$ cat src/rtl/mem_pkg.sv
// Shared types and constants for the memory write controller.
// Holds the FSM state encoding and the default/simulation sizing values.
package mem_pkg;

    localparam int unsigned MEM_DATA_W   = 8;
    localparam int unsigned MEM_ADDR_W   = 2;
    localparam int unsigned DEBOUNCE_SIM = 4;

    typedef enum logic [1:0] {
        ST_IDLE     = 2'd0,
        ST_DEBOUNCE = 2'd1,
        ST_PULSE    = 2'd2,
        ST_RELEASE  = 2'd3
    } state_e;

endpackage : mem_pkg

$ cat src/rtl/btn_sync.sv
// Two-flop synchroniser for an asynchronous single-bit input.
// Both flops clear to 0 on reset.
module btn_sync (
    input  logic clk,
    input  logic rst_n,
    input  logic async_i,
    output logic sync_o
);

    logic [1:0] sync_q;

    always_ff @(posedge clk or negedge rst_n) begin
        if (!rst_n) begin
            sync_q <= 2'b00;
        end else begin
            sync_q <= {sync_q[0], async_i};
        end
    end

    assign sync_o = sync_q[1];

endmodule : btn_sync

$ cat src/rtl/mem_write_ctrl.sv
// Debounced store-button controller: produces one registered store strobe per
// press with data/address frozen around it; optional auto-incrementing address.
module mem_write_ctrl
    import mem_pkg::*;
#(
    parameter int unsigned DATA_W          = MEM_DATA_W,
    parameter int unsigned ADDR_W          = MEM_ADDR_W,
    parameter int unsigned DEBOUNCE_CYCLES = 1000000
) (
    input  logic              clk,
    input  logic              rst_n,
    input  logic              btn_store,
    input  logic [DATA_W-1:0] sw_data,
    input  logic [ADDR_W-1:0] sw_addr,
    input  logic              auto_inc,
    output logic [DATA_W-1:0] data_out,
    output logic [ADDR_W-1:0] addr_out,
    output logic              store,
    output logic              busy,
    output logic [ADDR_W-1:0] wr_ptr
);

    localparam int unsigned CNT_W = $clog2(DEBOUNCE_CYCLES);
    localparam logic [CNT_W-1:0] CNT_LAST = CNT_W'(DEBOUNCE_CYCLES - 1);

    state_e            state_q, state_d;
    logic [CNT_W-1:0]  cnt_q, cnt_d;
    logic [DATA_W-1:0] data_q, data_d;
    logic [ADDR_W-1:0] addr_q, addr_d;
    logic [ADDR_W-1:0] ptr_q, ptr_d;
    logic              inc_q, inc_d;
    logic              store_q, store_d;
    logic              busy_q, busy_d;
    logic              btn_s;
    logic [ADDR_W-1:0] addr_src;

    btn_sync u_btn_sync (
        .clk     (clk),
        .rst_n   (rst_n),
        .async_i (btn_store),
        .sync_o  (btn_s)
    );

    assign addr_src = auto_inc ? ptr_q : sw_addr;

    // State and output registers
    always_ff @(posedge clk or negedge rst_n) begin
        if (!rst_n) begin
            state_q <= ST_IDLE;
            cnt_q   <= '0;
            data_q  <= '0;
            addr_q  <= '0;
            ptr_q   <= '0;
            inc_q   <= 1'b0;
            store_q <= 1'b0;
            busy_q  <= 1'b0;
        end else begin
            state_q <= state_d;
            cnt_q   <= cnt_d;
            data_q  <= data_d;
            addr_q  <= addr_d;
            ptr_q   <= ptr_d;
            inc_q   <= inc_d;
            store_q <= store_d;
            busy_q  <= busy_d;
        end
    end

    // Next-state and registered-output logic
    always_comb begin
        state_d = state_q;
        cnt_d   = cnt_q;
        data_d  = data_q;
        addr_d  = addr_q;
        ptr_d   = ptr_q;
        inc_d   = inc_q;

        case (state_q)
            ST_IDLE: begin
                data_d = sw_data;
                addr_d = addr_src;
                if (btn_s) begin
                    state_d = ST_DEBOUNCE;
                    cnt_d   = '0;
                end
            end
            ST_DEBOUNCE: begin
                data_d = sw_data;
                addr_d = addr_src;
                // Remember the address mode of the captured write for the pointer bump
                inc_d  = auto_inc;
                if (!btn_s) begin
                    state_d = ST_IDLE;
                end else if (cnt_q == CNT_LAST) begin
                    state_d = ST_PULSE;
                end else begin
                    cnt_d = cnt_q + CNT_W'(1);
                end
            end
            ST_PULSE: begin
                if (inc_q) begin
                    ptr_d = ptr_q + ADDR_W'(1);
                end
                state_d = ST_RELEASE;
                cnt_d   = '0;
            end
            ST_RELEASE: begin
                if (btn_s) begin
                    cnt_d = '0;
                end else if (cnt_q == CNT_LAST) begin
                    state_d = ST_IDLE;
                end else begin
                    cnt_d = cnt_q + CNT_W'(1);
                end
            end
            default: begin
                state_d = ST_IDLE;
                cnt_d   = '0;
            end
        endcase

        store_d = (state_d == ST_PULSE);
        busy_d  = (state_d != ST_IDLE);
    end

    assign data_out = data_q;
    assign addr_out = addr_q;
    assign store    = store_q;
    assign busy     = busy_q;
    assign wr_ptr   = ptr_q;

endmodule : mem_write_ctrl

$ cat config.mk
export PLATFORM = asap7
export DESIGN_NAME = mem_write_ctrl
export DESIGN_NICKNAME = d
export VERILOG_FILES = /design/src/rtl/mem_pkg.sv /design/src/rtl/btn_sync.sv /design/src/rtl/mem_write_ctrl.sv
export SDC_FILE = /design/constraint.sdc
export NUM_CORES = 1
export LEC_CHECK = 0
export ABC_AREA = 1
export BUFFER_PORTS_ARGS = -buffer_cell BUFx2_ASAP7_75t_R
export CAP_MARGIN = 0
export CORE_UTILIZATION = 34
export CORNER = TC
export DETAILED_ROUTE_END_ITERATION = 6
export MAX_ROUTING_LAYER = M5
export PLACE_DENSITY = 0.59
export SYNTH_ARGS = -nofsm -noshare
export SYNTH_HDL_FRONTEND = slang
export SYNTH_SLANG_ARGS = --single-unit
export TNS_END_PERCENT = 20
$ cat constraint.sdc
# times in ps, capacitances in fF
create_clock -name clk -period 710 [get_ports clk]
set_input_delay 71 -clock clk [delete_from_list [all_inputs] [get_ports clk]]
set_output_delay 71 -clock clk [all_outputs]
set_load 1 [all_outputs]
# Yosys cells after proc, flatten, opt, wreduce, memory -nomap -nowiden
# Cells that the tools add are included.
dict set report totals {
  output_inout_bits 14
  word_cells 35
  ff_bits 39
}
dict set report classes {
  n_eq_ne 7
  n_addsub 2
  muxes 12
  n_reduce_logical 5
}
# op n
set op_table {}
lappend op_table {{$mux 20} 4}
lappend op_table {{$pmux 20 s4} 1}
lappend op_table {{$add 20x1->20 const B} 1}
lappend op_table {{$eq 20x20->1 const B} 1}
lappend op_table {{$mux 2} 6}
lappend op_table {{$pmux 2 s4} 1}
lappend op_table {{$eq 2x2->1 const B} 3}
lappend op_table {{$ne 2x1->1 const B} 2}
lappend op_table {{$reduce_and 2->1} 2}
lappend op_table {{$add 2x1->2 const B} 1}
lappend op_table {{$eq 2x1->1 const B} 1}
lappend op_table {{$logic_not 2->1} 1}
lappend op_table {{$reduce_bool 2->1} 1}
lappend op_table {{$reduce_or 2->1} 1}

# Depth between registers and ports, before layout
# Gate-level depths: netlist of the first run.
dict set report depth {
  depth_word 5
  mapped_depth 9
  ltp_nobuf 9
}

# Modules after synthesis
# Synthesis of the first run repeated with hierarchy kept, for this count alone.
dict set report unflattened {
  hier_cells 272
  hier_area_um2 36.727
}
# mod area_each_um2 cells_per_inst instances
set by_module_without_submodules {}
lappend by_module_without_submodules {mem_write_ctrl 35.779 267 1}
lappend by_module_without_submodules {btn_sync 0.948 5 1}

# Worst setup path before layout of the first run
# OpenSTA, ideal clock, no wires.
dict set report synth_path {
  path_kind {reg2reg}
  startpoint {register cnt_q[0]}
  endpoint {register cnt_q[1]}
  path_buffers 0
  stages_incl_launch_ff 8
  arrival_time_ps 229.2
  required_ps 689.1
  setup_slack_ps 459.9
  setup_ps 20.9
  period_less_slack_ps 250.1
  path_cell_list {DFFASRHQNx1 > NOR2x2 > NAND2x2 > NOR3x1 > AOI21x1 > NAND2x1 > AND2x2 > NOR2x2}
}
dict set report synth_between {
  elab_chain_cells 4
  word_cells_on_any_way 6
  classes_between {add/sub (1); eq/ne (1); mux (4)}
}
# element line_no
set synth_lines {}
lappend synth_lines {{start, declared} mem_write_ctrl.sv:27} ;# logic [CNT_W-1:0] cnt_q, cnt_d;
lappend synth_lines {{start signal, assigned} mem_write_ctrl.sv:59} ;# cnt_q <= cnt_d;
lappend synth_lines {{$add 20x1->20 / $eq 20x20->1 (equally long branches)} --}
lappend synth_lines {{$mux 20 *} {mem_write_ctrl.sv:94, mem_write_ctrl.sv:110}}
lappend synth_lines {{$mux 20 (on tied branches)} {mem_write_ctrl.sv:108, mem_write_ctrl.sv:92}}
lappend synth_lines {{$pmux 20 s4 *} mem_write_ctrl.sv:78} ;# case (state_q)
# Every way passes the cells marked *; elsewhere a longest branch is shown, timed or not. The select of a mux whose other input is x is not followed.
# A chain may end at the register's enable or synchronous reset.

# Final worst setup path of the first run
dict set report layout_path {
  startpoint {register state_q[1]}
  endpoint {register cnt_q[18]}
}
dict set report layout_between {
  elab_chain_cells 3
  word_cells_on_any_way 8
  classes_between {eq/ne (5); mux (1); reduce/logical (2)}
}
# element line_no
set layout_lines {}
lappend layout_lines {{start, declared} mem_write_ctrl.sv:26} ;# state_e state_q, state_d;
lappend layout_lines {{start signal, assigned} mem_write_ctrl.sv:58} ;# state_q <= state_d;
lappend layout_lines {{$eq 2x1->1 / $logic_not 2->1 (equally long branches)} mem_write_ctrl.sv:78}
lappend layout_lines {{$ne 2x1->1 (no line)} --}
lappend layout_lines {{$reduce_and 2->1 (no line)} --}
# Several ways; a longest one is shown, not always the timed one.

==> results of run 1 <==
synthesized netlist by cell type (3+ instances only):
cell type | number | share of area [%]
AND2x2 | 6 | 1.6
AND3x1 | 9 | 2.4
AND4x1 | 4 | 1.3
AO21x1 | 15 | 4.1
AOI21x1 | 10 | 3.6
BUFx3 | 4 | 1.1
DFFASRHQNx1 | 39 | 46
INVx1 | 32 | 4.3
NAND2x1 | 31 | 8.4
NAND2x2 | 3 | 1.4
NOR2x1 | 31 | 8.4
NOR2x2 | 4 | 1.8
NOR3x1 | 6 | 3.0
OAI21x1 | 10 | 3.6
OAI22x1 | 3 | 1.4
OR3x1 | 5 | 1.4
OR4x1 | 4 | 1.3
per-layer routing:
metal / vias up / GRT usage [%] / part of all wire [%]
M4: 12 / 1.87 / 8.8
M3: 65 / 9.43 / 46
M1: 822 / - / -
M5: 0 / 1.21 / 2.1
M2: 1147 / 12.1 / 43
M7: - / - / 0
M6: 0 / - / 0
logic make-up after synthesis:
kind of cell / count (synthesis)
other: 1
xor gates and xnor gates: 2
buffers and inverters: 42
and+or+nand+nor: 108
AOI/OAI and AO/OA: 39
DFF: 39
final cells by class:
class	instances	share of cell area [%]
timing repair buffer	27	5.15
tie	39	4.46
clock buffer	7	1.94
sequential	39	38.7
clock inverter	1	0.191
tap	70	5.34
multi-input combinational	149	39.7
inverter	36	4.57
per-stage QoR:
step | area (µm²) | total power (W) | instances
final | 38.2 | 0.0000995 | 368
after detailed placement | 37.4 | 0.0000608 | 360
after global routing | 38.2 | 0.000103 | 368
after global placement | 37.4 | 0.0000608 | 360
after floorplan | 33.9 | 0.0000564 | 269
after CTS | 38.2 | 0.000101 | 368
report_power, final:
| group | internal (W) | switching [W] |
|---|---|---|
| sequential | 0.0000437 | 0.00000219 |
| clock | 0.0000183 | 0.0000220 |
| combinational | 0.00000498 | 0.00000824 |
registers in the layout, summed over array words and instances (netlist names):
| name | flops |
|---|---|
| state_q | 2 |
| data_out | 8 |
| busy | 1 |
| addr_out | 2 |
| cnt_q | 20 |
| store | 1 |
| inc_q | 1 |
| wr_ptr | 2 |
| u_btn_sync.sync_q | 2 |
worst paths after layout:
kind	from	end	slack (ps)	cells after the start
max reg2reg	state_q[1]$_DFF_PN0_	cnt_q[18]$_DFFE_PN0P_	371	6
min reg2reg	u_btn_sync.sync_q[0]$_DFF_PN0_	u_btn_sync.sync_q[1]$_DFF_PN0_	45	1
min	btn_store	u_btn_sync.sync_q[0]$_DFF_PN0_	10	1
min in group asynchronous	rst_n	data_out[4]$_DFFE_PN0P_	43	1
max	state_q[1]$_DFF_PN0_	cnt_q[18]$_DFFE_PN0P_	371	6
max in group asynchronous	rst_n	cnt_q[3]$_DFFE_PN0P_	632	1
worst max-delay path: cells and delay by family, from the launching register on:
kind	cells	cell delay, ps
DFF	1	148
and+or+nand+nor	1	26
buffers and inverters	2	73
AOI/OAI and AO/OA	3	69
==> impl_metrics.py, run 1 <==
metrics = {
    "final_layout": {
        "area_growth_syn_to_layout_pct": 18.6,
        "layout_common_cells": "DFFASRHQNx1, TIEHIx1, INVx1, BUFx2",
        "drive_above_1_share_pct": 19.5,
        "final_nets": 311,
        "multi_input_area_um2": 15.2,
        "n_antenna_cell": 0,
        "fillers": 470,
        "final_core_util_pct": 41.9,
        "ff_latch_area_um2": 14.8,
    },
    "timing": {
        "relSlewSlack_pct": 38.1,
        "max_freq_mhz": 2950,
        "rsz0062_at_grt": "false",
        "finalHoldViolCount": 0,
        "maxSlewViolCount": 0,
        "finalSetupViolCount": 0,
        "setup_ws_ps": 371,
        "layout_min_cycle_time_ps": 339,
        "setup_tns_ps": 0,
        "fin_skew_ps": 5.66,
        "tightest_slew_ps": 198,
        "finalCritPeriodShare_pct": 47.7,
        "holdWs_ps": 10.2,
    },
    "logic_synthesis": {
        "syn_avg_cell_area_um2": 0.140,
        "synth_seq_area_share_pct": 45.8,
        "ys_async_sr_fraction_pct": 100,
        "synth-compound-area-share_pct": 13.0,
        "synth_cells": 231,
        "yosys_warnings": 1,
        "netlist_area_um2": 32.3,
        "synth_simple_gate_area_share_pct": 33.1,
        "synth_comb_area_leader": "simple AND/OR/NAND/NOR gates",
        "synth_xor_area_share_pct": 0.995,
        "synthAdderAreaFrac_pct": 0,
        "yosysUniqueCellTypes": 28,
        "synth-main-ff-cell": "DFFASRHQNx1",
        "ys_ff_latch": 39,
    },
    "outcome": {
        "status": "completed",
    },
    "clocking": {
        "cts_hold_buffers": 0,
        "cts_tree": "done",
        "cts_setup_buffers": 0,
        "cts_buffer_depth": 2,
        "cts_resized": 0,
        "clock-root-buffer": "BUFx2",
        "htreeDepth": 2,
        "numCtsBuffers": 5,
        "clock_latency_ps": 54,
        "clkTransAtPathRegs_ps": 38,
        "cts_sinks": 39,
    },
    "place": {
        "preCtsSetupSlack_ps": 372,
        "hpwl_um": 398,
        "gp_congestion": 0.527,
        "port-buffer-count": 27,
    },
    "worst_setup_path": {
        "crit_arrival_ps": 376,
        "crit_chain": "INVx1, AO21x1, AND2x4, INVx6, OAI21x1, AOI21x1",
        "cp_data_required_time_ps": 747,
        "max_stage_delay_ps": 148,
        "endpoint_kind": "flip-flop",
        "path_class": "flip-flop to flip-flop",
        "critPathMaxFanout": 23,
        "start_kind": "flip-flop",
        "crit_slowest_cell": "DFFASRHQNx1",
    },
    "power_and_ir_drop": {
        "ir_worst_vdd_mv": 0.782,
        "powerDensity_nw_per_um2": 2600,
        "cellLeakagePower_nw": 23.7,
    },
    "global_routing": {
        "grt_overflow": 0,
        "track_usage_pct": 6.54,
        "grt_max_degree": 40,
        "grt_pass1_wl_um": 905,
        "first_global_vias": 1902,
    },
    "floorplanning": {
        "ios": 28,
        "num_rows": 35,
        "core-area_um2": 91.3,
        "die_w_um": 11.7,
        "dieArea_um2": 138,
        "die_y_um": 11.7,
        "start_util_pct": 35.3,
    },
    "min_path": {
        "hold_path.class": "input pin to flip-flop",
    },
    "routing": {
        "ant_nets": 0,
        "drc": 0,
        "wl_m4_um": 47,
        "num_vias": 2046,
        "vias_per_cell": 5.56,
        "drt-total-wl_um": 536,
        "first_iter_violations": 33,
        "wl_m2_um": 233,
        "firstDrtPassIters": 2,
        "avgRoutedWirePerCell_um": 1.46,
        "dr_wl_m3_um": 244,
    },
    "job": {
        "cap_violations": 0,
    },
}
No activity file was read; power rests on OpenSTA's default activity.
==> run 2: changes to the inputs <==
- ABC_AREA: 1 -> 0
- PLACE_DENSITY: 0.59 -> 0.61
- clock period: 710 -> 300 ps (I/O delays scaled with it)
==> run 2 against run 1 <==
Register-to-register slack lost 350 ps. Count of clock-buffer cells in the layout fell by 2. Final area is 4.1% lower. Global-route usage increased by 0.44 points. Critical path depth fell by 1. Synthesized cell count decreased by 11%. Largest cell class is now registers. Largest power group unchanged. Highest routed layer unchanged.
==> impl_metrics.py, run 2 <==
metrics = {
    "outcome": {
        "status": "completed",
    },
    "clocking": {
        "clock-root-buffer": "BUFx2",
        "clkTransAtPathRegs_ps": 36,
        "htreeDepth": 2,
        "numCtsBuffers": 5,
        "cts_buffer_depth": 2,
        "clock_latency_ps": 53,
        "cts_sinks": 39,
        "cts_tree": "done",
        "cts_resized": 0,
    },
    "floorplanning": {
        "num_rows": 34,
        "start_util_pct": 34.9,
        "die_y_um": 11.4,
        "core-area_um2": 85.8,
        "ios": 28,
        "dieArea_um2": 130,
        "die_w_um": 11.4,
    },
    "logic_synthesis": {
        "synthAdderAreaFrac_pct": 0,
        "netlist_area_um2": 29.9,
        "synth_cells": 205,
        "synthTopCellsByCount": "DFFASRHQNx1, INVx1, OAI21x1",
        "synthTopCellsByArea": "DFFASRHQNx1, OAI21x1, INVx1",
        "synth_top_area_share_pct": 49.4,
        "ys_async_sr_fraction_pct": 100,
        "synth_top_cell_by_area": "DFFASRHQNx1",
        "synth-compound-area-share_pct": 16.2,
        "synth.most_common_cell": "DFFASRHQNx1",
        "ys_ff_latch": 39,
        "synth_seq_area_share_pct": 49.4,
        "synth_comb_area_leader": "simple AND/OR/NAND/NOR gates",
        "syn_avg_cell_area_um2": 0.146,
        "yosys_warnings": 1,
        "synth-main-ff-cell": "DFFASRHQNx1",
        "synth_xor_area_share_pct": 2.14,
        "synth_simple_gate_area_share_pct": 25.0,
        "yosysUniqueCellTypes": 29,
    },
    "place": {
        "gp_congestion": 0.573,
        "dpl_cell_area_um2": 35.9,
        "port-buffer-count": 27,
        "hpwl_um": 415,
        "dp.cells": 342,
    },
    "final_layout": {
        "final_core_util_pct": 42.8,
        "final_area_um2": 36.7,
        "top_register": "cnt_q",
        "n_antenna_cell": 0,
        "fillers": 423,
        "layout_common_cells": "DFFASRHQNx1, TIEHIx1, BUFx2",
        "drive_above_1_share_pct": 31.7,
        "multi_input_area_um2": 13.0,
        "final_nets": 298,
        "largest_reg_flops": 20,
        "area_growth_syn_to_layout_pct": 22.5,
        "ff_latch_area_um2": 14.8,
        "instances_no_fill": 352,
    },
    "timing": {
        "finalCritPeriodShare_pct": 91.5,
        "holdWs_ps": 1.20,
        "maxSlewViolCount": 0,
        "setup_tns_ps": 0,
        "layout_min_cycle_time_ps": 275,
        "rsz0062_at_grt": "false",
        "fin_skew_ps": 5.13,
        "finalSetupViolCount": 0,
        "max_freq_mhz": 3640,
        "tightest_slew_ps": 171,
        "relSlewSlack_pct": 46.5,
        "finalHoldViolCount": 0,
    },
    "worst_setup_path": {
        "ff2ff_path_depth": 5,
        "reg2reg_slack_ps": 25,
        "crit_arrival_ps": 315,
        "reg2reg_to": "cnt_q[3]$_DFFE_PN0P_",
        "endpoint_kind": "flip-flop",
        "critPathMaxFanout": 8,
        "start_kind": "flip-flop",
        "path_class": "flip-flop to flip-flop",
        "worstReg2RegStart": "cnt_q[2]$_DFFE_PN0P_",
        "cp_data_required_time_ps": 340,
    },
    "global_routing": {
        "gr-usage-m2_pct": 11.7,
        "first_global_vias": 1935,
        "m4_usage_pct": 1.95,
        "use_m3_pct": 11.1,
        "grt_overflow": 0,
        "grt_pass1_wl_um": 881,
        "track_usage_pct": 6.98,
        "grt-busiest-layer": "M2",
        "grt_max_degree": 40,
    },
    "power_and_ir_drop": {
        "ir_worst_vdd_mv": 1.96,
        "cellLeakagePower_nw": 25.2,
        "powerDensity_nw_per_um2": 5900,
    },
    "routing": {
        "firstDrtPassIters": 2,
        "first_iter_violations": 36,
        "drt-total-wl_um": 546,
        "drc": 0,
        "vias_per_cell": 5.86,
        "num_vias": 2062,
        "ant_nets": 0,
        "avgRoutedWirePerCell_um": 1.55,
    },
    "min_path": {
        "hold_path.class": "input pin to asynchronous set/reset pin",
    },
    "job": {
        "cap_violations": 0,
    },
}
[run 2: changes by cell type after synthesis, sizes merged, moves of 5 or more]
cell	before	now
NOR3	6	1
INV	36	29
NAND2	34	4
OAI21	10	15
OR3	5	12
NOR2	35	6
OA21	1	7
OR2	1	7
OR5	0	5
AOI21	10	4
[run 2: worst max-delay path by stage]
stage / startpoint / end / cells past startpoint
3_5_place_dp: cnt_q[5]$_DFFE_PN0P_ / cnt_q[15]$_DFFE_PN0P_ / 4
3_3_place_gp: cnt_q[2]$_DFFE_PN0P_ / cnt_q[3]$_DFFE_PN0P_ / 5
4_1_cts: cnt_q[2]$_DFFE_PN0P_ / cnt_q[3]$_DFFE_PN0P_ / 5
2_1_floorplan: cnt_q[1]$_DFFE_PN0P_ / cnt_q[10]$_DFFE_PN0P_ / 5
6_report: cnt_q[2]$_DFFE_PN0P_ / cnt_q[3]$_DFFE_PN0P_ / 5
5_1_grt: state_q[1]$_DFF_PN0_ / cnt_q[6]$_DFFE_PN0P_ / 4
[run 2: where the power goes]
| part | internal, W | switching [W] |
|---|---|---|
| registers | 0.000106 | 0.00000355 |
| clock network | 0.0000201 | 0.0000496 |
| logic | 0.0000171 | 0.0000201 |
| total | 0.000143 | 0.0000733 |
[run 2: logic make-up (layout without fill, tap and decap cells)]
family,after synthesis,count (layout)
buffers and inverters,39,80
AOI/OAI and AO/OA,45,45
DFF,39,39
other,1,39
xor gates and xnor gates,4,4
and+or+nand+nor,77,77
[run 2: per-layer routing]
layer	routed length [µm]	part of all wire, %
M3	265	49
M2	225	41
M4	43	7.9
M5	12	2.2
M6	0	0
M7	0	0
[run 2: critical path, stage by stage (launching register included)]
cell and delay (ps):
DFFASRHQNx1 75, OR4x1 54, BUFx3 34, NOR2x1 13, AND4x1 47, OA211x2 37
[run 2: layout make-up]
class                           count  area share [%]
Multi-Input combinational cell    126            35.4
Sequential cell                    39            40.3
Inverter                           29            3.46
Timing Repair Buffer               44            9.30
Clock buffer                        5           0.994
Tap cell                           68            5.41
Clock inverter                      2           0.437
Tie cell                           39            4.65
[run 2: stage by stage]
stage	worst slack (ps)	total power, W
2_1_floorplan	20.3	0.000136
3_3_place_gp	30.7	0.000149
3_5_place_dp	28.5	0.000149
4_1_cts	27.9	0.000219
5_1_grt	19.0	0.000225
6_report	25.4	0.000216
[run 2: timing repair]
action	in CTS	in global routing
setup buffers	0	0
hold buffers	2	1
endpoints found under the hold margin	1	1
==> run 3: changes to the inputs <==
- SYNTH_HIERARCHICAL: unset -> 1
- SYNTH_MINIMUM_KEEP_SIZE: unset -> 0
==> run 3 against run 2 <==
Sequential share of layout area up 1.8 points. Final area down 4.3%. Worst hold slack worse by 0.88 ps. Core utilization up 0.92 points. Power up 6.5%. Highest routed layer unchanged. Die area down 5.4%. Count of clock-buffer cells in the layout up 1. Sequential cell count unchanged. Maximum frequency down 4.5%.
==> impl_metrics.py, run 3 <==
metrics = {
    "final_layout": {
        "final_area_um2": 35.1,
        "drive_above_1_share_pct": 36.6,
        "largest_reg_flops": 20,
        "final_common_cell": "BUFx2",
        "top_register": "cnt_q",
        "final_nets": 281,
        "final_core_util_pct": 43.7,
        "n_antenna_cell": 0,
        "layout_common_cells": "BUFx2, DFFASRHQNx1, TIEHIx1",
        "area_growth_syn_to_layout_pct": 25.5,
    },
    "power_and_ir_drop": {
        "cellLeakagePower_nw": 23.6,
        "ir_worst_vdd_mv": 1.60,
        "power.total_w": 0.000230,
        "powerDensity_nw_per_um2": 6570,
    },
    "routing": {
        "num_vias": 1821,
        "ant_nets": 0,
        "wl_m2_um": 196,
        "wl_m4_um": 28,
        "drt-total-wl_um": 447,
        "dr_wl_m3_um": 214,
        "avgRoutedWirePerCell_um": 1.34,
        "drc": 0,
        "vias_per_cell": 5.45,
        "first_iter_violations": 35,
        "firstDrtPassIters": 4,
    },
    "floorplanning": {
        "start_util_pct": 34.8,
        "dieArea_um2": 123,
        "die_y_um": 11.1,
        "die_w_um": 11.1,
        "core-area_um2": 80.4,
        "ios": 28,
        "num_rows": 33,
    },
    "worst_setup_path": {
        "cp_data_required_time_ps": 338,
        "start_kind": "flip-flop",
        "worst-path-buf-inv": 0,
        "endpoint_kind": "flip-flop",
        "path_class": "flip-flop to flip-flop",
        "crit_arrival_ps": 325,
        "crit_slowest_cell": "DFFASRHQNx1",
        "critPathMaxFanout": 7,
        "max_stage_delay_ps": 74,
        "ff2ff_path_depth": 5,
        "worstReg2RegStart": "cnt_q[16]$_DFFE_PN0P_",
        "crit_chain": "OR4x1, OR5x1, NOR3x1, OR2x2, AND3x2",
        "reg2reg_to": "cnt_q[1]$_DFFE_PN0P_",
        "reg2reg_slack_ps": 12,
        "crit_family": "simple AND/OR/NAND/NOR gates",
    },
    "clocking": {
        "cts_buffer_depth": 2,
        "numCtsBuffers": 5,
        "clock_latency_ps": 55,
        "htreeDepth": 2,
        "cts_resized": 0,
        "clkTransAtPathRegs_ps": 38,
        "cts_tree": "done",
        "clock-root-buffer": "BUFx2",
        "cts_sinks": 39,
    },
    "global_routing": {
        "grt_max_degree": 40,
        "grt_pass1_wl_um": 754,
        "first_global_vias": 1735,
        "track_usage_pct": 6.05,
        "grt_overflow": 0,
    },
    "place": {
        "dpl_cell_area_um2": 33.6,
        "port-buffer-count": 27,
        "preCtsSetupSlack_ps": 19.5,
        "gp_congestion": 0.572,
        "hpwl_um": 333,
    },
    "logic_synthesis": {
        "ys_ff_latch": 39,
        "yosysUniqueCellTypes": 29,
        "synth-main-ff-cell": "DFFASRHQNx1",
        "yosys_warnings": 33,
        "synthTopCellsByCount": "DFFASRHQNx1, INVx1, NAND2x1",
        "netlist_area_um2": 28.0,
        "ys_async_sr_fraction_pct": 100,
        "syn_avg_cell_area_um2": 0.152,
        "synth_cells": 184,
        "synth_top_area_share_pct": 52.9,
        "synth_top_cell_by_area": "DFFASRHQNx1",
        "synthTopCellsByArea": "DFFASRHQNx1, NAND2x1, AND2x2",
        "synth.most_common_cell": "DFFASRHQNx1",
        "synth_seq_area_share_pct": 52.9,
    },
    "timing": {
        "rsz0062_at_grt": "false",
        "relSlewSlack_pct": 46.7,
        "layout_min_cycle_time_ps": 288,
        "finalCritPeriodShare_pct": 95.9,
        "fin_skew_ps": 5.17,
        "maxSlewViolCount": 0,
        "setup_ws_ps": 12.4,
        "finalSetupViolCount": 0,
        "tightest_slew_ps": 171,
        "finalHoldViolCount": 0,
        "max_freq_mhz": 3480,
        "setup_tns_ps": 0,
    },
    "outcome": {
        "status": "completed",
    },
    "min_path": {
        "hold_path.class": "input pin to asynchronous set/reset pin",
    },
    "job": {
        "cap_violations": 0,
    },
}
## run 3: per-stage QoR
stage	hold WS (ps)	instances
after global routing	3.17	334
after detailed placement	35.6	316
final	0.314	334
after CTS	0.757	327
after floorplan	8.84	221
after global placement	35.5	316
## run 3: cells by family (layout without fill, tap and decap cells)
| kind of cell | count (synthesis) | after routing | share of synthesized area, % |
|---|---|---|---|
| compound gates | 34 | 34 | 12.9 |
| xor+xnor | 5 | 5 | 2.87 |
| fa+ha+maj | 2 | 2 | 0.938 |
| buf+inv | 29 | 76 | 5.94 |
| other cells | 2 | 39 | 0.313 |
| flops | 39 | 39 | 52.9 |
| simple gates | 73 | 73 | 24.1 |
## run 3: worst max-delay path by stage
| stage | slack [ps] | endpoint | depth (start not counted) | from |
|---|---|---|---|---|
| finish | 12 | cnt_q[1]$_DFFE_PN0P_ | 5 | cnt_q[16]$_DFFE_PN0P_ |
| global route | 7 | cnt_q[1]$_DFFE_PN0P_ | 5 | cnt_q[16]$_DFFE_PN0P_ |
| CTS | 14 | cnt_q[1]$_DFFE_PN0P_ | 5 | cnt_q[16]$_DFFE_PN0P_ |
| detailed placement | 20 | cnt_q[1]$_DFFE_PN0P_ | 5 | cnt_q[16]$_DFFE_PN0P_ |
| global placement | 22 | cnt_q[1]$_DFFE_PN0P_ | 5 | cnt_q[16]$_DFFE_PN0P_ |
| floorplan | 21 | cnt_q[19]$_DFFE_PN0P_ | 6 | cnt_q[2]$_DFFE_PN0P_ |
## run 3: area by class of cell
class,count,area [µm²]
Tie cell,39,1.71
Clock buffer,6,0.569
Clock inverter,2,0.175
Multi-Input combinational cell,114,11.4
Sequential cell,39,14.8
Timing Repair Buffer,46,3.48
Fill cell,403,45.3
Inverter,22,1.02
Tap cell,66,1.92
## run 3: where the power goes
group / switching [W] / internal, W / leakage, nW / total (W)
sequential: 0.00000357 / 0.000106 / 6.13 / 0.000109
combinational: 0.0000172 / 0.0000161 / 16.6 / 0.0000333
clock: 0.0000535 / 0.0000345 / 0.853 / 0.0000880
## run 3: what timing repair did
item / 4_1_cts / 5_1_grt
hold buffers: 3 / 7
setup buffers: 0 / 0
hold endpoints to repair: 2 / 7
## run 3: worst register-to-register path: cells and delay by family (launching register included)
| family | cells | stage delay (ps) |
|---|---|---|
| AND/OR/NAND/NOR | 5 | 197 |
| flip-flops | 1 | 74 |
## run 3: layer usage
| metal | GRT usage, % | vias to the layer above | part of all wire, % |
|---|---|---|---|
| M3 | 9.05 | 57 | 48 |
| M2 | 10.9 | 1010 | 44 |
| M5 | 1.06 | 0 | 1.8 |
| M1 | - | 738 | - |
| M7 | - | - | 0 |
| M6 | - | 0 | 0 |
| M4 | 1.74 | 16 | 6.3 |
